This run uses the IHP SG13G2 PDK with a modified .lib file. The gates' delay, capacitance and power values were changed, so the results differ from those of the original IHP SG13G2. The other PDK files (.lef, .gds, wire RC) are unchanged.

--- config.mk ---
export PLATFORM = ihp-sg13g2
export DESIGN_NAME = idli_ibuf_m_flat
export DESIGN_NICKNAME = d
export VERILOG_FILES = /design/src/rtl/idli_pkg.sv /design/src/rtl/idli_ibuf_if.sv /design/src/rtl/idli_ibuf_fifo_m.sv /design/src/rtl/idli_ibuf_m.sv /design/src/flat_wrapper.sv
export SDC_FILE = /design/constraint.sdc
export NUM_CORES = 1
export LEC_CHECK = 0
export ABC_AREA = 1
export BUFFER_PORTS_ARGS = -buffer_cell sg13g2_buf_2
export CAP_MARGIN = 20
export CELL_PAD_IN_SITES_DETAIL_PLACEMENT = 0
export CELL_PAD_IN_SITES_GLOBAL_PLACEMENT = 1
export CORE_UTILIZATION = 51
export CTS_CLUSTER_DIAMETER = 40
export CTS_CLUSTER_SIZE = 8
export DETAILED_ROUTE_END_ITERATION = 16
export LIB_FILES = /design/modified/sg13g2_stdcell_typ_1p20V_25C.lib
export PLACE_DENSITY_LB_ADDON = 0.1
export SKIP_LAST_GASP = 1
export SYNTH_ARGS = -nofsm -noshare
export SYNTH_HDL_FRONTEND = slang
export SYNTH_SLANG_ARGS = --single-unit
--- constraint.sdc ---
create_clock -name i_ibuf_gck -period 4.9 [get_ports i_ibuf_gck]
set_clock_uncertainty 0.15 [all_clocks]
set_input_delay 0.245 -clock i_ibuf_gck [delete_from_list [all_inputs] [get_ports i_ibuf_gck]]
set_output_delay 0.245 -clock i_ibuf_gck [all_outputs]
set_load 0.02 [all_outputs]
--- src/rtl/idli_pkg.sv ---
// Shared types and constants for the idli core's instruction fetch buffer.
package idli_pkg;

    typedef logic [15:0] instr_t;

    localparam int IBUF_DEPTH   = 2;
    localparam int NIB_PER_WORD = 4;

    typedef logic [$clog2(IBUF_DEPTH+1)-1:0] ibuf_cnt_t;

    // Position of the next nibble within the word being assembled.
    typedef enum logic [1:0] {
        NIB_EMPTY = 2'd0,
        NIB_N1    = 2'd1,
        NIB_N2    = 2'd2,
        NIB_N3    = 2'd3
    } nib_state_t;

endpackage

--- src/rtl/idli_ibuf_if.sv ---
// Fetch/decode side bundle of the instruction buffer: nibble stream in, instruction words out.
interface idli_ibuf_if #(
    parameter int DEPTH = idli_pkg::IBUF_DEPTH
);
    import idli_pkg::*;

    localparam int CNT_W = $clog2(DEPTH+1);

    logic [3:0]       i_ibuf_nib;
    logic             i_ibuf_nib_vld;
    logic             o_ibuf_rdy;
    logic             i_ibuf_flush;
    instr_t           o_ibuf_instr;
    logic             o_ibuf_instr_vld;
    logic             i_ibuf_instr_acp;
    logic [CNT_W-1:0] o_ibuf_cnt;

    // master: fetch + decode driving the buffer; slave: the buffer itself.
    modport master (
        output i_ibuf_nib, i_ibuf_nib_vld, i_ibuf_flush, i_ibuf_instr_acp,
        input  o_ibuf_rdy, o_ibuf_instr, o_ibuf_instr_vld, o_ibuf_cnt
    );

    modport slave (
        input  i_ibuf_nib, i_ibuf_nib_vld, i_ibuf_flush, i_ibuf_instr_acp,
        output o_ibuf_rdy, o_ibuf_instr, o_ibuf_instr_vld, o_ibuf_cnt
    );

endinterface

--- src/rtl/idli_ibuf_fifo_m.sv ---
// Synchronous FIFO of instruction words with flush, occupancy count and a registered head.
module idli_ibuf_fifo_m
    import idli_pkg::*;
#(
    parameter int DEPTH = IBUF_DEPTH,
    localparam int PTR_W = $clog2(DEPTH),
    localparam int CNT_W = $clog2(DEPTH+1)
) (
    input  logic             clk,
    input  logic             rst,
    input  logic             flush,
    input  logic             push,
    input  instr_t           push_data,
    input  logic             pop,
    output instr_t           head,
    output logic             head_vld,
    output logic [CNT_W-1:0] cnt
);

    instr_t           mem_q [DEPTH];
    instr_t           head_q;
    instr_t           head_nxt;
    logic [PTR_W-1:0] wr_ptr_q;
    logic [PTR_W-1:0] rd_ptr_q;
    logic [PTR_W-1:0] rd_ptr_nxt;
    logic [CNT_W-1:0] cnt_q;
    logic [CNT_W-1:0] cnt_nxt;
    logic             do_push;
    logic             do_pop;

    assign do_pop  = pop && (cnt_q != '0);
    assign do_push = push && ((cnt_q != CNT_W'(DEPTH)) || do_pop);

    // NOTE: every output of this block is assigned before any branch, so no latch can be inferred.
    always_comb begin
        rd_ptr_nxt = do_pop ? rd_ptr_q + 1'b1 : rd_ptr_q;
        cnt_nxt    = cnt_q;
        head_nxt   = head_q;
        unique case ({do_push, do_pop})
            2'b10:   cnt_nxt = cnt_q + 1'b1;
            2'b01:   cnt_nxt = cnt_q - 1'b1;
            default: cnt_nxt = cnt_q;
        endcase
        // Head only moves while a word will be present; otherwise it keeps its last value.
        if (cnt_nxt != '0) begin
            head_nxt = (do_push && (wr_ptr_q == rd_ptr_nxt)) ? push_data : mem_q[rd_ptr_nxt];
        end
    end

    // NOTE: the storage array is deliberately not reset; only the head register is cleared.
    always_ff @(posedge clk) begin
        if (do_push && !flush && !rst) begin
            mem_q[wr_ptr_q] <= push_data;
        end
    end

    always_ff @(posedge clk) begin
        if (rst) begin
            wr_ptr_q <= '0;
            rd_ptr_q <= '0;
            cnt_q    <= '0;
            head_q   <= '0;
        end else if (flush) begin
            wr_ptr_q <= '0;
            rd_ptr_q <= '0;
            cnt_q    <= '0;
        end else begin
            if (do_push) begin
                wr_ptr_q <= wr_ptr_q + 1'b1;
            end
            rd_ptr_q <= rd_ptr_nxt;
            cnt_q    <= cnt_nxt;
            head_q   <= head_nxt;
        end
    end

    assign head     = head_q;
    assign head_vld = (cnt_q != '0);
    assign cnt      = cnt_q;

endmodule

--- src/rtl/idli_ibuf_m.sv ---
// Instruction fetch buffer: packs SQI nibbles (MSB first) into 16-bit words for decode.
// Define IDLI_IBUF_BYPASS_EN to forward a completing word straight to decode when the FIFO is empty.
module idli_ibuf_m
    import idli_pkg::*;
#(
    parameter int DEPTH = IBUF_DEPTH,
    localparam int CNT_W = $clog2(DEPTH+1)
) (
    input  logic       i_ibuf_gck,
    input  logic       i_ibuf_rst,
    idli_ibuf_if.slave ibuf
);

    nib_state_t       nib_state;
    logic [11:0]      asm_q;
    logic             rdy;
    logic             nib_acc;
    logic             word_done;
    logic             fifo_push;
    logic             fifo_pop;
    logic             fifo_vld;
    instr_t           fifo_head;
    instr_t           word;
    logic [CNT_W-1:0] fifo_cnt;

    // A word is only started with a free slot; once started it is always allowed to finish.
    assign rdy       = (nib_state != NIB_EMPTY) || (fifo_cnt < CNT_W'(DEPTH));
    assign nib_acc   = ibuf.i_ibuf_nib_vld && rdy && !ibuf.i_ibuf_flush;
    assign word_done = nib_acc && (nib_state == nib_state_t'(NIB_PER_WORD-1));
    assign word      = {asm_q, ibuf.i_ibuf_nib};

    // NOTE: sequential state uses <= so every register samples pre-edge values of its peers.
    always_ff @(posedge i_ibuf_gck) begin
        if (i_ibuf_rst || ibuf.i_ibuf_flush) begin
            nib_state <= NIB_EMPTY;
            asm_q     <= '0;
        end else if (nib_acc) begin
            asm_q <= {asm_q[7:0], ibuf.i_ibuf_nib};
            unique case (nib_state)
                NIB_EMPTY: nib_state <= NIB_N1;
                NIB_N1:    nib_state <= NIB_N2;
                NIB_N2:    nib_state <= NIB_N3;
                NIB_N3:    nib_state <= NIB_EMPTY;
                default:   nib_state <= NIB_EMPTY;
            endcase
        end
    end

`ifdef IDLI_IBUF_BYPASS_EN
    logic bypass_hit;

    assign bypass_hit            = word_done && (fifo_cnt == '0);
    assign fifo_push             = word_done && !(bypass_hit && ibuf.i_ibuf_instr_acp);
    assign ibuf.o_ibuf_instr     = bypass_hit ? word : fifo_head;
    assign ibuf.o_ibuf_instr_vld = fifo_vld || bypass_hit;
`else
    assign fifo_push             = word_done;
    assign ibuf.o_ibuf_instr     = fifo_head;
    assign ibuf.o_ibuf_instr_vld = fifo_vld;
`endif

    assign fifo_pop = fifo_vld && ibuf.i_ibuf_instr_acp;

    idli_ibuf_fifo_m #(
        .DEPTH (DEPTH)
    ) u_fifo (
        .clk       (i_ibuf_gck),
        .rst       (i_ibuf_rst),
        .flush     (ibuf.i_ibuf_flush),
        .push      (fifo_push),
        .push_data (word),
        .pop       (fifo_pop),
        .head      (fifo_head),
        .head_vld  (fifo_vld),
        .cnt       (fifo_cnt)
    );

    assign ibuf.o_ibuf_rdy = rdy;
    assign ibuf.o_ibuf_cnt = fifo_cnt;

    // A nibble offered while not ready is silently dropped by the buffer; flag it to the fetch owner.
    a_nib_when_busy: assert property (
        @(posedge i_ibuf_gck) disable iff (i_ibuf_rst)
        !(ibuf.i_ibuf_nib_vld && !rdy && !ibuf.i_ibuf_flush)
    ) else $warning("idli_ibuf: nibble presented while buffer not ready, ignored");

endmodule

--- src/flat_wrapper.sv ---
// flat-port wrapper written by rule: the top's interface ports become plain ports
module idli_ibuf_m_flat import idli_pkg::*;
#(
    parameter int DEPTH = IBUF_DEPTH,
    localparam int CNT_W = $clog2(DEPTH+1)
)
  (i_ibuf_gck, i_ibuf_rst, ibuf_i_ibuf_nib, ibuf_i_ibuf_nib_vld, ibuf_i_ibuf_flush, ibuf_i_ibuf_instr_acp, ibuf_o_ibuf_rdy, ibuf_o_ibuf_instr, ibuf_o_ibuf_instr_vld, ibuf_o_ibuf_cnt);
  idli_ibuf_if #(.DEPTH(DEPTH)) ibuf_i ();
  input  logic i_ibuf_gck;
  input  logic i_ibuf_rst;
  input wire logic [$bits(ibuf_i.i_ibuf_nib)-1:0] ibuf_i_ibuf_nib;
  input wire logic [$bits(ibuf_i.i_ibuf_nib_vld)-1:0] ibuf_i_ibuf_nib_vld;
  input wire logic [$bits(ibuf_i.i_ibuf_flush)-1:0] ibuf_i_ibuf_flush;
  input wire logic [$bits(ibuf_i.i_ibuf_instr_acp)-1:0] ibuf_i_ibuf_instr_acp;
  output wire logic [$bits(ibuf_i.o_ibuf_rdy)-1:0] ibuf_o_ibuf_rdy;
  output wire logic [$bits(ibuf_i.o_ibuf_instr)-1:0] ibuf_o_ibuf_instr;
  output wire logic [$bits(ibuf_i.o_ibuf_instr_vld)-1:0] ibuf_o_ibuf_instr_vld;
  output wire logic [$bits(ibuf_i.o_ibuf_cnt)-1:0] ibuf_o_ibuf_cnt;
  assign ibuf_i.i_ibuf_nib = ibuf_i_ibuf_nib;
  assign ibuf_i.i_ibuf_nib_vld = ibuf_i_ibuf_nib_vld;
  assign ibuf_i.i_ibuf_flush = ibuf_i_ibuf_flush;
  assign ibuf_i.i_ibuf_instr_acp = ibuf_i_ibuf_instr_acp;
  assign ibuf_o_ibuf_rdy = ibuf_i.o_ibuf_rdy;
  assign ibuf_o_ibuf_instr = ibuf_i.o_ibuf_instr;
  assign ibuf_o_ibuf_instr_vld = ibuf_i.o_ibuf_instr_vld;
  assign ibuf_o_ibuf_cnt = ibuf_i.o_ibuf_cnt;
  idli_ibuf_m #(.DEPTH(DEPTH)) u_core (.i_ibuf_gck(i_ibuf_gck), .i_ibuf_rst(i_ibuf_rst), .ibuf(ibuf_i));
endmodule
--- ihp-sg13g2_excerpts/config.mk ---
# From ihp-sg13g2/config.mk (excerpt)
# The design's config.mk overrides what is set with ?=.
export DONT_USE_CELLS += \
sg13g2_lgcp_1 \
sg13g2_sighold \
sg13g2_slgcp_1 \
sg13g2_dfrbp_2
export MIN_ROUTING_LAYER    ?= Metal2
export MAX_ROUTING_LAYER    ?= Metal5
--- ihp-sg13g2_excerpts/tech.lef ---
# From ihp-sg13g2/lef/sg13g2_tech.lef (excerpt)
LAYER Metal2
  TYPE ROUTING ;
  DIRECTION VERTICAL ;
  PITCH 0.48 ;
  WIDTH 0.20 ;
END Metal2
LAYER Metal3
  TYPE ROUTING ;
  DIRECTION HORIZONTAL ;
  PITCH 0.42 ;
  WIDTH 0.20 ;
END Metal3
LAYER Metal4
  TYPE ROUTING ;
  DIRECTION VERTICAL ;
  PITCH 0.48 ;
  WIDTH 0.20 ;
END Metal4
LAYER Metal5
  TYPE ROUTING ;
  DIRECTION HORIZONTAL ;
  PITCH 0.42 ;
  WIDTH 0.20 ;
END Metal5
# From ihp-sg13g2/lef/sg13g2_stdcell.lef (excerpt)
SITE CoreSite
  CLASS CORE ;
  SIZE 0.48 BY 3.78 ;
END CoreSite
--- ihp-sg13g2_excerpts/setRC.tcl ---
# From ihp-sg13g2/setRC.tcl (excerpt)
# kohm/um and pF/um, for estimates until the routed wires are extracted.
set_layer_rc -layer Metal2 -resistance 2.53519E-03 -capacitance 1.69121E-04
set_layer_rc -layer Metal3 -resistance 1.54329E-03 -capacitance 1.82832E-04
set_layer_rc -layer Metal4 -resistance 6.31424E-04 -capacitance 1.66454E-04
set_layer_rc -layer Metal5 -resistance 6.84051E-04 -capacitance 8.57431E-05
set_wire_rc -signal -resistance 2.07259E-03 -capacitance 1.73072E-04
set_wire_rc -clock -resistance 2.48603E-03 -capacitance 1.44812E-04
--- ihp-sg13g2_excerpts/modified/cells.lib ---
/* modified .lib (not the original values) */
/* Excerpt of the modified library that the flow read. It holds, for a selection of cell families,
   the type with the most total area after synthesis (run 1). Some cells of the worst setup path
   after synthesis (run 1) are included. Delay tables are given for some arcs of that path, cut to
   the rows and columns near its slews and loads. Further tables are examples, with their first few
   index points only. Everything else is left out. */
/* /design/modified/sg13g2_stdcell_typ_1p20V_25C.lib (modified) */
library (sg13g2_stdcell_typ_1p20V_25C) {
  delay_model : table_lookup;
  capacitive_load_unit (1,pf);
  leakage_power_unit : "1pW";
  time_unit : "1ns";
  voltage_unit : "1V";
  nom_voltage : 1.2;
  power_lut_template (POWER_7x7ds1) {
    variable_1 : input_transition_time;
    variable_2 : total_output_net_capacitance;
  }
  lu_table_template (TIMING_DELAY_7x7ds1) {
    variable_1 : input_net_transition;
    variable_2 : total_output_net_capacitance;
  }
  power_lut_template (passive_POWER_7x1ds1) {
    variable_1 : input_transition_time;
  }
  cell (sg13g2_a21oi_1) {
    area : 9.072;
    cell_leakage_power : 101.885;
    pin (Y) {
      direction : "output";
      function : "!((A1*A2)+B1)";
      timing () {
        related_pin : "A1";
        timing_sense : negative_unate;
        timing_type : combinational;
        cell_rise (TIMING_DELAY_7x7ds1) {
          index_1 ("0.0186, 0.0966");
          index_2 ("0.001, 0.0234");
          values ( \
            "0.0511321, 0.194786", \
            "0.0791861, 0.230167" \
          );
        }
      }
      internal_power () {
        related_pin : "B1";
        rise_power (POWER_7x7ds1) {
          index_1 ("0.0186, 0.0966, 0.174");
          index_2 ("0.001, 0.0234, 0.039");
          values ( \
            "0.0025355, 0.00304138, 0.00299471", \
            "0.00246829, 0.00276001, 0.00281431", \
            "0.0026424, 0.00267346, 0.00274074" \
          );
        }
      }
    }
    pin (A1) {
      direction : "input";
      capacitance : 0.00268239;
    }
    pin (A2) {
      direction : "input";
      capacitance : 0.00271405;
    }
    pin (B1) {
      direction : "input";
      capacitance : 0.00256168;
    }
  }
  cell (sg13g2_buf_1) {
    area : 7.2576;
    cell_leakage_power : 168.785;
    pin (X) {
      direction : "output";
      function : "A";
    }
    pin (A) {
      direction : "input";
      capacitance : 0.00192388;
    }
  }
  cell (sg13g2_buf_8) {
    area : 23.5872;
    pin (X) {
      direction : "output";
      function : "A";
      timing () {
        related_pin : "A";
        timing_sense : positive_unate;
        timing_type : combinational;
        cell_fall (TIMING_DELAY_7x7ds1) {
          index_1 ("0.0186, 0.0966");
          index_2 ("0.001, 0.1872");
          values ( \
            "0.0851051, 0.173588", \
            "0.135267, 0.225384" \
          );
        }
      }
    }
    pin (A) {
      direction : "input";
      capacitance : 0.00728091;
    }
  }
  cell (sg13g2_dfrbpq_1) {
    area : 48.9888;
    cell_leakage_power : 393.097;
    pin (Q) {
      direction : "output";
      function : "IQ";
      timing () {
        related_pin : "CLK";
        timing_sense : non_unate;
        timing_type : rising_edge;
        cell_rise (TIMING_DELAY_7x7ds1) {
          index_1 ("0.0186, 0.0966");
          index_2 ("0.0234, 0.039, 0.0648");
          values ( \
            "0.403232, 0.482067, 0.61287", \
            "0.472658, 0.551704, 0.681856" \
          );
        }
      }
    }
    pin (CLK) {
      direction : "input";
      capacitance : 0.00213265;
      internal_power () {
        rise_power (passive_POWER_7x1ds1) {
          index_1 ("0.0186, 0.0966");
          values ( \
            "0.020768, 0.0200417" \
          );
        }
      }
    }
    pin (D) {
      direction : "input";
      capacitance : 0.00109311;
    }
    pin (RESET_B) {
      direction : "input";
      capacitance : 0.00391673;
    }
    ff (IQ,IQN) {
      clear : "RESET_B'";
      clocked_on : "CLK";
      next_state : "D";
    }
  }
  cell (sg13g2_inv_1) {
    area : 5.4432;
    cell_leakage_power : 95.1348;
    pin (Y) {
      direction : "output";
      function : "!(A)";
    }
    pin (A) {
      direction : "input";
      capacitance : 0.00200722;
    }
  }
  cell (sg13g2_inv_2) {
    area : 7.2576;
    pin (Y) {
      direction : "output";
      function : "!(A)";
      timing () {
        related_pin : "A";
        timing_sense : negative_unate;
        timing_type : combinational;
        cell_fall (TIMING_DELAY_7x7ds1) {
          index_1 ("0.0966, 0.174, 0.3294, 0.6408");
          index_2 ("0.001, 0.0468");
          values ( \
            "0.043457, 0.148906", \
            "0.054562, 0.192011", \
            "0.0684947, 0.256383", \
            "0.0873714, 0.351511" \
          );
        }
      }
    }
    pin (A) {
      direction : "input";
      capacitance : 0.00397242;
    }
  }
  cell (sg13g2_nand2_1) {
    area : 7.2576;
    cell_leakage_power : 67.4338;
    pin (Y) {
      direction : "output";
      function : "!(A*B)";
      timing () {
        related_pin : "A";
        timing_sense : negative_unate;
        timing_type : combinational;
        cell_rise (TIMING_DELAY_7x7ds1) {
          index_1 ("0.0186, 0.0966, 0.174");
          index_2 ("0.001, 0.0234");
          values ( \
            "0.0406652, 0.15548", \
            "0.078233, 0.231828", \
            "0.0969809, 0.292321" \
          );
        }
      }
    }
    pin (A) {
      direction : "input";
      capacitance : 0.00245304;
    }
    pin (B) {
      direction : "input";
      capacitance : 0.0025314;
    }
  }
  cell (sg13g2_nor2_1) {
    area : 7.2576;
    cell_leakage_power : 72.1434;
    pin (Y) {
      direction : "output";
      function : "!(A+B)";
      internal_power () {
        related_pin : "B";
        rise_power (POWER_7x7ds1) {
          index_1 ("0.0186, 0.0966");
          index_2 ("0.001, 0.0234, 0.039");
          values ( \
            "0.00309172, 0.00367, 0.00367347", \
            "0.00297626, 0.00331942, 0.00336858" \
          );
        }
      }
    }
    pin (A) {
      direction : "input";
      capacitance : 0.00218929;
    }
    pin (B) {
      direction : "input";
      capacitance : 0.00210172;
    }
  }
  cell (sg13g2_nor2_2) {
    area : 10.8864;
    pin (Y) {
      direction : "output";
      function : "!(A+B)";
      timing () {
        related_pin : "B";
        timing_sense : negative_unate;
        timing_type : combinational;
        cell_rise (TIMING_DELAY_7x7ds1) {
          index_1 ("0.0186, 0.0966");
          index_2 ("0.001, 0.0234");
          values ( \
            "0.0291972, 0.0933582", \
            "0.0484898, 0.125247" \
          );
        }
        cell_fall (TIMING_DELAY_7x7ds1) {
          index_1 ("0.0186, 0.0966, 0.174, 0.3294, 0.6408");
          index_2 ("0.001, 0.0234");
          values ( \
            "0.0185717, 0.0447538", \
            "0.0363153, 0.0818268", \
            "0.0456669, 0.106092", \
            "0.0569433, 0.141333", \
            "0.0712232, 0.190396" \
          );
        }
      }
    }
    pin (A) {
      direction : "input";
      capacitance : 0.00417839;
    }
    pin (B) {
      direction : "input";
      capacitance : 0.00403511;
    }
  }
  cell (sg13g2_nor3_2) {
    area : 16.3296;
    pin (Y) {
      direction : "output";
      function : "!(A+B+C)";
      timing () {
        related_pin : "C";
        timing_sense : negative_unate;
        timing_type : combinational;
        cell_rise (TIMING_DELAY_7x7ds1) {
          index_1 ("0.0186, 0.0966, 0.174");
          index_2 ("0.001, 0.0468");
          values ( \
            "0.04352, 0.238314", \
            "0.0653558, 0.265869", \
            "0.0787636, 0.294641" \
          );
        }
      }
    }
    pin (A) {
      direction : "input";
      capacitance : 0.00414698;
    }
    pin (B) {
      direction : "input";
      capacitance : 0.0041413;
    }
    pin (C) {
      direction : "input";
      capacitance : 0.00401173;
    }
  }
  cell (sg13g2_tiehi) {
    area : 7.2576;
    cell_leakage_power : 63.8727;
    pin (L_HI) {
      direction : "output";
      function : "1";
    }
  }
  cell (sg13g2_xnor2_1) {
    area : 14.5152;
    cell_leakage_power : 235.668;
    pin (Y) {
      direction : "output";
      function : "!(A^B)";
      timing () {
        related_pin : "A";
        timing_sense : non_unate;
        timing_type : combinational;
        cell_rise (TIMING_DELAY_7x7ds1) {
          index_1 ("0.0186, 0.0966");
          index_2 ("0.001, 0.0234");
          values ( \
            "0.0761545, 0.260981", \
            "0.114713, 0.306016" \
          );
        }
      }
    }
    pin (A) {
      direction : "input";
      capacitance : 0.00567801;
    }
    pin (B) {
      direction : "input";
      capacitance : 0.00513919;
    }
  }
}
(results with the modified .lib)
### Word level (Yosys, flattened, before mapping)

Memory sizes are Yosys's and may differ from the RTL's. A register that Yosys moved wholly into a read port is not among the register bits.
Index checks and enable logic that the tools add are counted.

| cells by class | value |
|---|---|
| add/subtract/negate cells | 4 |
| order comparisons | 1 |
| equal/unequal tests | 6 |
| muxes and demuxes | 5 |
| bitwise operators | 1 |
| reduce and logical (&&, ||, !) cells | 19 |

Operators by type and width:

| kind | count |
|---|---|
| $logic_and A1 B1 Y1 | 8 |
| $pmux W2 S4 | 1 |
| $eq A2 B2 Y1 const B | 3 |
| $reduce_bool A2 Y1 | 3 |
| $eq A2 B1 Y1 const B | 2 |
| $pmux W2 S2 | 1 |
| $logic_or A1 B1 Y1 | 3 |
| $mux W1 | 3 |
| $add A1 B1 Y1 const B | 2 |
| $add A2 B1 Y2 const B | 1 |
| $logic_not A1 Y1 | 2 |
| $logic_not A2 Y1 | 1 |
| $lt A2 B2 Y1 const B | 1 |
| $ne A2 B2 Y1 const B | 1 |
| $reduce_and A2 Y1 | 1 |
| $reduce_or A2 Y1 | 1 |
| $sub A2 B1 Y2 const B | 1 |
| $not A1 Y1 | 1 |

| word-level totals | value |
|---|---|
| register bits | 18 |
| bits in writable memories | 32 |
| output and inout port bits | 20 |
| memories | 1 |

Memories:

| name | depth | bits a word | rd ports | clocked after Yosys merged registers in | wr ports | line | RTL |
|---|---|---|---|---|---|---|---|
| u_core.u_fifo.mem_q | 2 | 16 | 1 | 1 | 1 | idli_ibuf_fifo_m.sv:20 | `instr_t mem_q [DEPTH];` |

### Depth between registers and ports, before layout

Gate-level depths: netlist (run 1).

| logic depth | value |
|---|---|
| word-level depth | 10 |
| mapped depth | 15 |

### Modules after synthesis

From an unflattened synthesis (run 1), not the netlist that was laid out.

| second synthesis, totals | value |
|---|---|
| cells, all modules | 413 |
| area, all modules | 6390.3 um^2 |

By module, submodules not included:

| module | instances | cells each | area an instance (um^2) | sequential area each (um^2) |
|---|---|---|---|---|
| idli_ibuf_fifo_m | 1 | 340 | 5060.4 | 2547.4 |
| idli_ibuf_m | 1 | 73 | 1330.0 | 685.8 |

### Worst setup path after synthesis (run 1)

OpenSTA, ideal clock, no wires.

| timing | value |
|---|---|
| path type | register to register |
| start | reg u_core.u_fifo.cnt_q[1], in the netlist u_core.u_fifo.cnt[1] |
| end | reg u_core.u_fifo.head_q[11], in the netlist u_core.u_fifo.head[11] (read register of u_core.u_fifo.mem_q) |
| library setup time | 235 ps |
| arrival time | 1380 ps |
| setup slack | 3135 ps |
| stages on the path, launching flop included | 15 |
| clock period less this slack | 1765 ps |
| cells stage by stage | dfrbpq_1 > inv_2 > nor3_1 > nor2_1 > inv_1 > nor2_2 > nor2_1 > nor2_1 > nor2_1 > nor2_1 > nor3_2 > nor2_2 > buf_8 > nor2_2 > nor3_2 |

| on the way | value |
|---|---|
| longest elaborated chain between the ends | 10 |

Ends and longest elaborated chain:

| item | line | RTL |
|---|---|---|
| start: declaration | idli_ibuf_fifo_m.sv:26 | `logic [CNT_W-1:0] cnt_q;` |
| start signal: assignment | idli_ibuf_fifo_m.sv:72 | `cnt_q <= cnt_nxt;` |
| $lt A2 B2 Y1 | idli_ibuf_m.sv:27 | `assign rdy = (nib_state != NIB_EMPTY) \|\| (fifo_cnt < CNT_W'(DEPTH));` |
| $logic_or A1 B1 Y1 | idli_ibuf_m.sv:27 |  |
| $logic_and A1 B1 Y1 (2 in series) | idli_ibuf_m.sv:28 | `assign nib_acc = ibuf.i_ibuf_nib_vld && rdy && !ibuf.i_ibuf_flush;` |
| $logic_and A1 B1 Y1 | idli_ibuf_m.sv:29 | `assign word_done = nib_acc && (nib_state == nib_state_t'(NIB_PER_WORD-1));` |
| $logic_and A1 B1 Y1 | idli_ibuf_fifo_m.sv:32 | `assign do_push = push && ((cnt_q != CNT_W'(DEPTH)) \|\| do_pop);` |
| $eq A2 B1 Y1 / $eq A2 B2 Y1 (equally long branches) | idli_ibuf_fifo_m.sv:39 | `unique case ({do_push, do_pop})` |
| $pmux W2 S2 | idli_ibuf_fifo_m.sv:39 |  |
| $reduce_bool A2 Y1 | idli_ibuf_fifo_m.sv:45 | `if (cnt_nxt != '0) begin` |
| $reduce_and A2 Y1 (no source line) | - |  |
| end: declaration | idli_ibuf_fifo_m.sv:21 | `instr_t head_q;` |

Parallel ways exist; a longest one is shown, timed or not.
A chain may end at the register's enable or synchronous reset.

### Final worst setup path (run 1)

| timing | value |
|---|---|
| start | in ibuf_i_ibuf_flush |
| end | mem u_core.u_fifo.mem_q[1][7] in the netlist's numbering |

| on the way | value |
|---|---|
| longest elaborated chain between the ends | 8 |

Ends and longest elaborated chain:

| item | line | RTL |
|---|---|---|
| start: declaration | flat_wrapper.sv:13 | `input wire logic [$bits(ibuf_i.i_ibuf_flush)-1:0] ibuf_i_ibuf_flush;` |
| $logic_not A1 Y1 (*) | idli_ibuf_fifo_m.sv:52, idli_ibuf_m.sv:28 |  |
| $logic_and A1 B1 Y1 | idli_ibuf_m.sv:28 |  |
| $logic_and A1 B1 Y1 | idli_ibuf_m.sv:29 |  |
| $logic_and A1 B1 Y1 | idli_ibuf_fifo_m.sv:32 |  |
| $logic_and A1 B1 Y1 (*) (2 in series) | idli_ibuf_fifo_m.sv:52 | `if (do_push && !flush && !rst) begin` |
| $mux W1 (*) | idli_ibuf_fifo_m.sv:52 |  |
| $mux W1 (not written as such) (*) | idli_ibuf_fifo_m.sv:53 | `mem_q[wr_ptr_q] <= push_data;` |
| end: declaration | idli_ibuf_fifo_m.sv:20 |  |

Mark *: on every way between the ends. The rest lies on a longest branch, timed or not.

### Cells and area after synthesis (run 1), for the excerpt's cell types

Cells by type:

| library cell | count | total area (um^2) |
|---|---|---|
| dfrbpq_1 | 66 | 3233.3 |
| nor2_1 | 95 | 689.5 |
| a21oi_1 | 60 | 544.3 |
| nor3_2 | 22 | 359.3 |
| inv_1 | 47 | 255.8 |
| nor2_2 | 22 | 239.5 |
| buf_1 | 18 | 130.6 |
| buf_8 | 3 | 70.8 |
| inv_2 | 3 | 21.8 |
| xnor2_1 | 1 | 14.5 |
| nand2_1 | 1 | 7.3 |
| tiehi | 1 | 7.3 |
| other types (6) | 67 | 629.6 |
| total | 406 | 6203.4 |

### Worst setup path after synthesis (run 1), arc by arc

OpenSTA, ideal clock, no wires.

| start of the path | value |
|---|---|
| path type | register to register |
| clock arrival at the launching flip-flop | 0.0000 ns |

Arcs:

| library cell | pins | edges | input slew (ns) | load (pF) | arc delay (ns) |
|---|---|---|---|---|---|
| dfrbpq_1 | CLK to Q | rise to rise | 0.0000 | 0.0303 | 0.4216 |
| inv_2 | A to Y | rise to fall | 0.2381 | 0.0081 | 0.0849 |
| nor3_1 | C to Y | fall to rise | 0.0645 | 0.0022 | 0.0753 |
| nor2_1 | B to Y | rise to fall | 0.0824 | 0.0020 | 0.0399 |
| inv_1 | A to Y | fall to rise | 0.0263 | 0.0104 | 0.0640 |
| nor2_2 | B to Y | rise to fall | 0.0647 | 0.0131 | 0.0494 |
| nor2_1 | B to Y | fall to rise | 0.0340 | 0.0063 | 0.0675 |
| nor2_1 | B to Y | rise to fall | 0.0681 | 0.0020 | 0.0363 |
| nor2_1 | B to Y | fall to rise | 0.0271 | 0.0043 | 0.0542 |
| nor2_1 | B to Y | rise to fall | 0.0576 | 0.0039 | 0.0384 |
| nor3_2 | C to Y | fall to rise | 0.0313 | 0.0244 | 0.1471 |
| nor2_2 | B to Y | rise to fall | 0.1756 | 0.0194 | 0.0958 |
| buf_8 | A to X | fall to fall | 0.0655 | 0.0393 | 0.1336 |
| nor2_2 | B to Y | fall to rise | 0.0427 | 0.0041 | 0.0447 |
| nor3_2 | C to Y | rise to fall | 0.0462 | 0.0011 | 0.0279 |

| end of the path | value |
|---|---|
| arrival time | 1.3804 ns |
| data required time | 4.5150 ns |
| setup slack | 3.1345 ns |

(results with the modified .lib)
==> results.txt, run 1 <==
DP Area = 6960 um^2
fin nets = 546
reg-to-reg startpoint = u_core.nib_state[0]
Max Cap Violations = 0
Die Wd = 145 um
drt via density = 5.08
P_leak = 305 nW
required time of the worst setup path = 4.95 ns
antenna diode count = 0
TritonRoute pass-1 iters = 4
gr ovfl total = 0
hold path start = u_core.asm_q[4]
Mapped Cells = 406
Metal3 GRT Util = 11.9%
Metal2 GRT Util = 17.1%
Mapped Avg Cell Area = 15.3 um^2
cts bufs inserted = 17
first-pass GRT wire length = 17300 um
unrepaired setup endpoints after global routing = false
# IOs = 29
Rows = 28
CP startpoint kind = primary input
I/O Buffers = 28
Root Driver = buf_4
Worst Reg-to-Reg Cells = 14
all-layer global routing usage = 7.11%
top cell type's share of synthesized area = 52.1%
number of synthesized register bits = 66
Worst-Margin Slew = 0.242 ns
sequential fraction of the synthesis area = 52.1%
Post-Syn Area = 6200 um^2
fmax = 0.410 GHz
max-fanout violation count = 1
yosys warns = 1
Final Cell Area = 7610 um^2
Iter 0 DRT Violations = 127
violated checks = max-fanout violations
Tcrit/Tclk final = 49.8%
Final Setup Violations = 0
initial antenna violation count = 0
Metal4 Use GR = 0%
Rel. slew slack = 90.3%
Die ar. = 21100 um^2
Fin Hold WS = 0.313 ns
routed len/inst = 18.6 um
sum of negative setup slack = 0 ns
proportion of layout cells with a drive suffix above 1 = 20.0%
status = complete, but fails checks
Die Ht = 145 um
VDD IR max = 4380 uV
Multi-input gate area = 2460 um^2
Setup Crit Path Kind = primary input to flop
most numerous cell in the Yosys netlist = nor2_1
post-route DRC violation count = 0
final hold violation count = 0
Final Critical Period = 2.44 ns
post-DP HPWL = 7950 um
maximum root-to-sink buffer count = 2
vias in the first global route = 3018
reg2reg setup slack = 2.54 ns
Final Slew Violations = 0
top post-synthesis cells by area = dfrbpq_1 52%, nor2_1 11%, a21oi_1 8.8%
Top Usage Layer GRT = Metal2
Resize count post-CTS = 0
ys flop type = dfrbpq_1
Worst-path clk slew = 0.05 ns
Storage cell area = 3230 um^2
Vias = 2790
# Taps = 0
Hold Path Class = flop to flop
TritonCTS clock tree = done
gpl congestion = 0.490
power per cell area = 265 nW/um^2
CP Data Arrival Time = 2.49 ns
synth cell count leaders = 95 x nor2_1, 66 x dfrbpq_1, 60 x a21oi_1, 47 x inv_1, 45 x nor3_1
capturing point of the worst reg2reg path = u_core.u_fifo.mem_q[1][7]
Hold Path End = u_core.asm_q[8]
Clock Sinks = 66
CP endpoint kind = flop
Synth cell types = 18
core area = 11600 um^2
worst skew pair latency = 0.44 ns
Yosys top cell by area = dfrbpq_1
hold path depth = 2
H-tree Lvls = 4
Post-DRT Antenna Nets = 0
# fillers = 639
Initial Utilization = 53.3%
detailed-route wire length = 10200 um
largest net degree at the start of global routing = 17
Crit Path Max Fanout = 8
Layout area overhead = 22.7%
==> logic make-up after synthesis <==
| logic type | share of synthesized area (%) |
|---|---|
| compound gates | 8.77 |
| xor+xnor | 0.234 |
| flops | 52.1 |
| other cells | 0.117 |
| simple gates | 30.7 |
| buf+inv | 8.07 |
==> repair_timing <==
action / CTS / global route
hold buffers: 8 / 0
setup buffers: 0 / 0
endpoints found under the hold margin: 14 / 0
==> routing by layer <==
layer	wire, um	vias to the layer above
Metal5	0	-
Metal4	109	0
Metal3	4820	22
Metal2	5300	1211
Metal1	-	1557
==> critical path, stage by stage <==
cell and delay, ns:
dlygate4sd3_1 0.48, buf_2 0.17, nor2_2 0.06, nor2b_2 0.16
inv_4 0.08, nor2_2 0.09, inv_2 0.06, nor2_2 0.06
inv_4 0.05, buf_1 0.16, nor2_2 0.13, buf_1 0.19
buf_1 0.18, buf_1 0.23, nor2_1 0.06, a21oi_1 0.07
==> placed cells by master (no fill, tap or decap), drive strengths merged <==
cell / count
nor4: 2
inv: 52
nor3: 67
nor2: 117
nor2b: 18
a21oi: 60
nand2: 1
buf: 91
xnor2: 1
dfrbpq: 66
dlygate4sd3: 8
tiehi: 66
==> layout make-up <==
cell class	count	share of cell area [%]
Clock buffer	31	6.82
Tie cell	66	6.29
Multi-Input combinational cell	266	32.4
Timing Repair Buffer	68	8.11
Sequential cell	66	42.5
Inverter	52	3.93
==> report_power, final <==
part	internal, W	switching, W
sequential	0.00139	0.00000256
combinational	0.0000186	0.0000212
clock	0.000446	0.000138
total	0.00185	0.000162
==> state kept, by name (all words and copies together) (netlist names) <==
name	flops
u_core.u_fifo.mem_q	32
u_core.u_fifo.head	16
u_core.asm_q	12
u_core.nib_state	2
u_core.u_fifo.cnt	2
u_core.u_fifo.rd_ptr_q	1
u_core.u_fifo.wr_ptr_q	1
==> through the flow <==
stage / std cells / power [W] / setup WS (ns) / utilization (%)
2_1_floorplan: 471 / 0.00143 / 3.13 / -
4_1_cts: 549 / 0.00202 / 2.49 / 65.4
5_1_grt: 549 / 0.00206 / 2.26 / 65.4
3_5_place_dp: 510 / 0.00144 / 2.55 / 59.8
3_3_place_gp: 510 / 0.00144 / 2.64 / 59.8
6_report: 549 / 0.00201 / 2.46 / 65.4
==> worst max path at each step <==
stage                                     from                         end  cells past startpoint
after floorplan           u_core.u_fifo.cnt[1]      u_core.u_fifo.head[11]                     14
after global placement    u_core.u_fifo.cnt[1]  u_core.u_fifo.mem_q[1][11]                     15
after detailed placement     ibuf_i_ibuf_flush   u_core.u_fifo.mem_q[1][7]                     15
after CTS                    ibuf_i_ibuf_flush   u_core.u_fifo.mem_q[1][7]                     16
after global routing       u_core.nib_state[0]   u_core.u_fifo.mem_q[1][7]                     14
final                        ibuf_i_ibuf_flush   u_core.u_fifo.mem_q[1][7]                     16
No activity file was read; power rests on OpenSTA's default activity.
==> run 2: changes to the inputs <==
CORE_UTILIZATION = 43   (was 51)
clock period = 2.15 ns   (was 4.9 ns; I/O delays follow)
(results with the modified .lib)
==> run 2 against run 1 <==
The flow still finishes with violations (max-fanout violations). Critical path type is now flop to flop. Count of clock-buffer cells in the layout is the same. Via count rose by 0.47%. Power rose by 130%.
==> results.txt, run 2 (synthesis gave the netlist of run 1 again) <==
Tcrit/Tclk final = 91.3%
detailed-route wire length = 10600 um (+3.5%)
# IOs = 29 (unchanged)
Die Ht = 155 um (+6.8%)
power per cell area = 595 nW/um^2 (+120%)
post-route DRC violation count = 0 (unchanged)
final hold violation count = 0 (unchanged)
antenna diode count = 0 (unchanged)
Clock Sinks = 66 (unchanged)
max-fanout violation count = 1 (unchanged)
Setup Crit Path Kind = flop to flop
VDD IR max = 8780 uV (+100%)
Vias = 2803 (+0.47%)
Rel. slew slack = 90.2% (-0.15 points)
cts bufs inserted = 17 (unchanged)
drt via density = 5.01 (-1.3%)
all-layer global routing usage = 6.52% (-0.59 points)
worst skew pair latency = 0.44 ns (about the same)
Worst Reg-to-Reg Cells = 13 (-1)
Final WS setup = 0.188 ns (-2.27 ns)
maximum root-to-sink buffer count = 2 (unchanged)
routed len/inst = 18.9 um (+1.6%)
CP Data Arrival Time = 2.04 ns (-0.45 ns)
unrepaired setup endpoints after global routing = false
Iter 0 DRT Violations = 108 (-15%)
Multi-input gate area = 2460 um^2 (unchanged)
Worst-path clk slew = 0.05 ns (about the same)
Post-DRT Antenna Nets = 0 (unchanged)
H-tree Lvls = 4 (unchanged)
Metal4 wire length = 149 um (+37%)
largest net degree at the start of global routing = 17 (unchanged)
Metal2 WL = 5380 um (+1.5%)
proportion of layout cells with a drive suffix above 1 = 21.3% (+1.3 points)
status = complete, but fails checks
Rows = 31 (+11%)
CP endpoint kind = flop
core area = 14000 um^2 (+20%)
Initial Utilization = 44.3% (-9.0 points)
register with the most flip-flops = u_core.u_fifo.mem_q
Crit Path Max Fanout = 8 (unchanged)
dpl ws = 0.0573 ns (-2.49 ns)
hold path depth = 4 (+2)
fmax = 0.510 GHz
max FFs per register = 32 (unchanged)
initial antenna violation count = 0 (unchanged)
Root Driver = buf_4
total power = 0.00459 W (+130%)
Max Cap Violations = 0 (unchanged)
TritonCTS clock tree = done
# Taps = 0 (unchanged)
TritonRoute pass-1 iters = 4 (unchanged)
P_leak = 460 nW (+51%)
most common cell after layout, fill and taps aside = nor2_1
gr ovfl total = 0 (unchanged)
CP startpoint kind = flop
Hold Path Class = primary input to flop
Final Critical Period = 1.96 ns
Final Slew Violations = 0 (unchanged)
Storage cell area = 3240 um^2 (+0.11%)
fin nets = 556 (+1.8%)
required time of the worst setup path = 2.22 ns (-2.73 ns)
Final Setup Violations = 0 (unchanged)
Top Metal Used = Metal4
routed wl Metal3 = 5060 um (+4.9%)
I/O Buffers = 28 (unchanged)
sum of negative setup slack = 0 ns (unchanged)
gpl congestion = 0.486 (-0.78%)
post-DP HPWL = 8160 um (+2.6%)
first-pass GRT wire length = 17800 um (+2.5%)
Die ar. = 24100 um^2 (+14%)
Layout area overhead = 24.5%
Worst-Margin Slew = 0.246 ns (+0.00382 ns)
# fillers = 836 (+31%)
violated checks = max-fanout violations
most frequent cells in the layout = 95 x nor2_1, 66 x tiehi, 64 x dfrbpq_1
Die Wd = 155 um (+6.8%)
vias in the first global route = 2970 (-1.6%)
run 2: worst max-delay path, stage by stage (launching register included):
cell      delay, ns
dfrbpq_2       0.40
nor2_1         0.08
nor2_2         0.09
inv_1          0.09
nor2b_1        0.11
nor3_1         0.06
nor2_2         0.14
buf_4          0.22
buf_1          0.13
nor3_1         0.04
nor2_1         0.06
inv_1          0.05
nor3_2         0.09
nor3_2         0.05
run 2: metal layers:
| layer | GRT usage, % | vias to the layer above |
|---|---|---|
| Metal1 | - | 1582 |
| Metal3 | 11.1 | 19 |
| Metal4 | 0 | 0 |
| Metal2 | 15.5 | 1202 |
| Metal5 | 0 | - |
run 2: final timing paths:
check / from / end / slack [ns]
max: u_core.u_fifo.cnt[0] / u_core.u_fifo.head[4] / 0.19
max reg2reg: u_core.u_fifo.cnt[0] / u_core.u_fifo.head[4] / 0.19
min reg2reg: u_core.asm_q[2] / u_core.asm_q[2] / 0.32
min: ibuf_i_ibuf_nib[3] / u_core.asm_q[3] / 0.25
run 2: layout make-up:
cell class	instances	area share, %
flip-flops and latches	66	41.9
multi-input cells	266	31.9
repair buffers	78	9.40
clock buffers	31	6.72
tie cells	66	6.20
inverters	52	3.88
run 2: power by group:
part / internal, W / switching [W] / total, W
Combinational: 0.0000434 / 0.0000479 / 0.0000914
Clock: 0.00102 / 0.000316 / 0.00133
Sequential: 0.00316 / 0.00000564 / 0.00317
Total: 0.00422 / 0.000370 / 0.00459
run 2: repair_timing:
action / CTS / global route
setup buffers: 0 / 3
endpoints found under the setup margin: 0 / 16
hold endpoints to repair: 27 / 0
hold buffers: 10 / 0
resized for setup: 0 / 6
run 2: stage by stage:
stage | utilization, % | instance area, um^2 | std cells | hold WS, ns
floorplan | - | 6680 | 471 | 0.0917
global placement | 50.0 | 7000 | 515 | 0.186
finish | 55.1 | 7720 | 559 | 0.246
detailed placement | 50.0 | 7000 | 515 | 0.191
CTS | 54.9 | 7690 | 556 | 0.234
global route | 55.1 | 7720 | 559 | 0.227
==> run 3: changes to the inputs <==
CAP_MARGIN = 10   (was 20)
MAX_ROUTING_LAYER = Metal4   (was not set)
(results with the modified .lib)
==> run 3 against run 2 <==
The run still ends with max-fanout violations unresolved. Via count increased by 0.11%. Routed wire length up 0.25%. Count of clock-buffer cells in the layout unchanged. Worst setup slack worse by 0.0018 ns. Critical path type unchanged. Critical endpoint unchanged. Highest routed layer unchanged.
==> results.txt, run 3 (synthesis gave the netlist of run 1 again) <==
Worst-path clk slew = 0.05 ns (about the same)
status = complete, but fails checks
Rel. slew slack = 90.2% (about the same)
Die Ht = 155 um (unchanged)
register with the most flip-flops = u_core.u_fifo.mem_q
post-DP HPWL = 8160 um (unchanged)
Max Cap Violations = 0 (unchanged)
Fin Hold WS = 0.242 ns (-0.00367 ns)
Final Critical Period = 1.96 ns (+0.00183 ns)
post-route DRC violation count = 0 (unchanged)
H-tree Lvls = 4 (unchanged)
most common cell after layout, fill and taps aside = nor2_1
Initial Utilization = 44.3% (unchanged)
Root Driver = buf_4
capturing point of the worst reg2reg path = u_core.u_fifo.head[4]
reg2reg setup slack = 0.19 ns (about the same)
maximum root-to-sink buffer count = 2 (unchanged)
antenna diode count = 0 (unchanged)
Hold Path Class = primary input to flop
Worst-Margin Slew = 0.247 ns (+0.000884 ns)
Iter 0 DRT Violations = 86 (-20%)
Final Slew Violations = 0 (unchanged)
Storage cell area = 3240 um^2 (unchanged)
Final Cell Area = 7720 um^2 (unchanged)
max FFs per register = 32 (unchanged)
most frequent cells in the layout = 95 x nor2_1, 66 x tiehi, 64 x dfrbpq_1
Crit Path Max Fanout = 8 (unchanged)
worst skew pair latency = 0.44 ns (about the same)
CP endpoint kind = flop
P_leak = 460 nW (unchanged)
Rows = 31 (unchanged)
Die ar. = 24100 um^2 (unchanged)
Tcrit/Tclk final = 91.4% (about the same)
TritonRoute pass-1 iters = 4 (unchanged)
first-pass GRT wire length = 17800 um (about the same)
Slowest-stage cell, CP = dfrbpq_2
largest net degree at the start of global routing = 17 (unchanged)
Clock Sinks = 66 (unchanged)
core area = 14000 um^2 (unchanged)
max-fanout violation count = 1 (unchanged)
Die Wd = 155 um (unchanged)
DP Area = 7000 um^2 (unchanged)
Final Setup Violations = 0 (unchanged)
reg-to-reg startpoint = u_core.u_fifo.cnt[0]
Post-DRT Antenna Nets = 0 (unchanged)
fin nets = 556 (unchanged)
VDD IR max = 8780 uV (about the same)
Setup Crit Path Kind = flop to flop
Worst Reg-to-Reg Cells = 13 (unchanged)
CP Data Arrival Time = 2.04 ns (about the same)
TritonCTS clock tree = done
crit-path cells = nor2_1 > nor2_2 > inv_1 > nor2b_1 > nor3_1 > nor2_2 > buf_4 > buf_1 > nor3_1 > nor2_1 > inv_1 > nor3_2 > nor3_2
all-layer global routing usage = 9.04% (+2.5 points)
vias in the first global route = 3007 (+1.2%)
Vias = 2806 (+0.11%)
gr ovfl total = 0 (unchanged)
violated checks = max-fanout violations
Multi-input gate area = 2460 um^2 (unchanged)
unrepaired setup endpoints after global routing = false
sum of negative setup slack = 0 ns (unchanged)
I/O Buffers = 28 (unchanged)
max incr delay on CP = 0.40 ns (about the same)
power per cell area = 595 nW/um^2 (about the same)
Hold Path End = u_core.asm_q[3]
drt via density = 5.02 (+0.11%)
# IOs = 29 (unchanged)
required time of the worst setup path = 2.23 ns (about the same)
initial antenna violation count = 0 (unchanged)
# Taps = 0 (unchanged)
hold path depth = 4 (unchanged)
fmax = 0.509 GHz (about the same)
proportion of layout cells with a drive suffix above 1 = 21.3% (unchanged)
routed len/inst = 19.0 um (+0.25%)
gpl congestion = 0.601 (+24%)
Layout area overhead = 24.5% (unchanged)
# fillers = 836 (unchanged)
cts bufs inserted = 17 (unchanged)
CP startpoint kind = flop
detailed-route wire length = 10600 um (+0.25%)
hold path start = ibuf_i_ibuf_nib[3]
final hold violation count = 0 (unchanged)
run 3: cell counts in the layout (fill, tap and decap cells not counted):
Identical to the previous run, type by type.
run 3: report_power, final:
group          total (W)  internal, W  switching, W
Sequential       0.00317      0.00316    0.00000565
Combinational  0.0000911    0.0000434     0.0000476
Clock            0.00133      0.00102      0.000316
Total            0.00459      0.00422      0.000369
run 3: what timing repair did:
action                                 4_1_cts  5_1_grt
resized for setup                            0        6
setup buffers                                0        3
hold buffers                                10        0
endpoints found under the hold margin       27        0
setup endpoints to repair                    0       16
run 3: worst max-delay path by stage:
stage / from / endpoint / slack, ns / cells after the start
after global placement: u_core.u_fifo.cnt[0] / u_core.u_fifo.head[11] / 0.07 / 13
final: u_core.u_fifo.cnt[0] / u_core.u_fifo.head[4] / 0.19 / 13
after detailed placement: u_core.u_fifo.cnt[0] / u_core.u_fifo.head[13] / 0.06 / 13
after floorplan: u_core.u_fifo.cnt[1] / u_core.u_fifo.head[11] / 0.38 / 14
after CTS: u_core.u_fifo.cnt[0] / u_core.u_fifo.head[13] / 0.04 / 13
after global routing: u_core.u_fifo.cnt[0] / u_core.u_fifo.head[13] / 0.01 / 13
run 3: final cells by class:
type	instances	area share, %
multi-input combinational	266	31.9
sequential	66	41.9
timing repair buffer	78	9.40
clock buffer	31	6.72
inverter	52	3.88
tie	66	6.20
run 3: layer usage:
| layer | global-route usage, % | vias to the layer above | part of all wire, % | wire [um] |
|---|---|---|---|---|
| Metal1 | - | 1583 | - | - |
| Metal2 | 15.4 | 1204 | 51 | 5400 |
| Metal3 | 11.1 | 19 | 48 | 5080 |
| Metal4 | 0 | 0 | 1.3 | 133 |
| Metal5 | - | - | 0 | 0 |
run 3: through the flow:
| step | power [W] | util, % | instances | setup slack, ns |
|---|---|---|---|---|
| floorplan | 0.00326 | - | 471 | 0.385 |
| global placement | 0.00329 | 50.0 | 515 | 0.0741 |
| detailed placement | 0.00329 | 50.0 | 515 | 0.0573 |
| CTS | 0.00461 | 54.9 | 556 | 0.0390 |
| global route | 0.00469 | 55.1 | 559 | 0.0103 |
| finish | 0.00459 | 55.1 | 559 | 0.186 |
run 3: worst max-delay path: cells and delay by family (launching register included):
| kind | cells | cell delay (ns) |
|---|---|---|
| flops | 1 | 0.40 |
| simple gates | 9 | 0.72 |
| buf+inv | 4 | 0.49 |
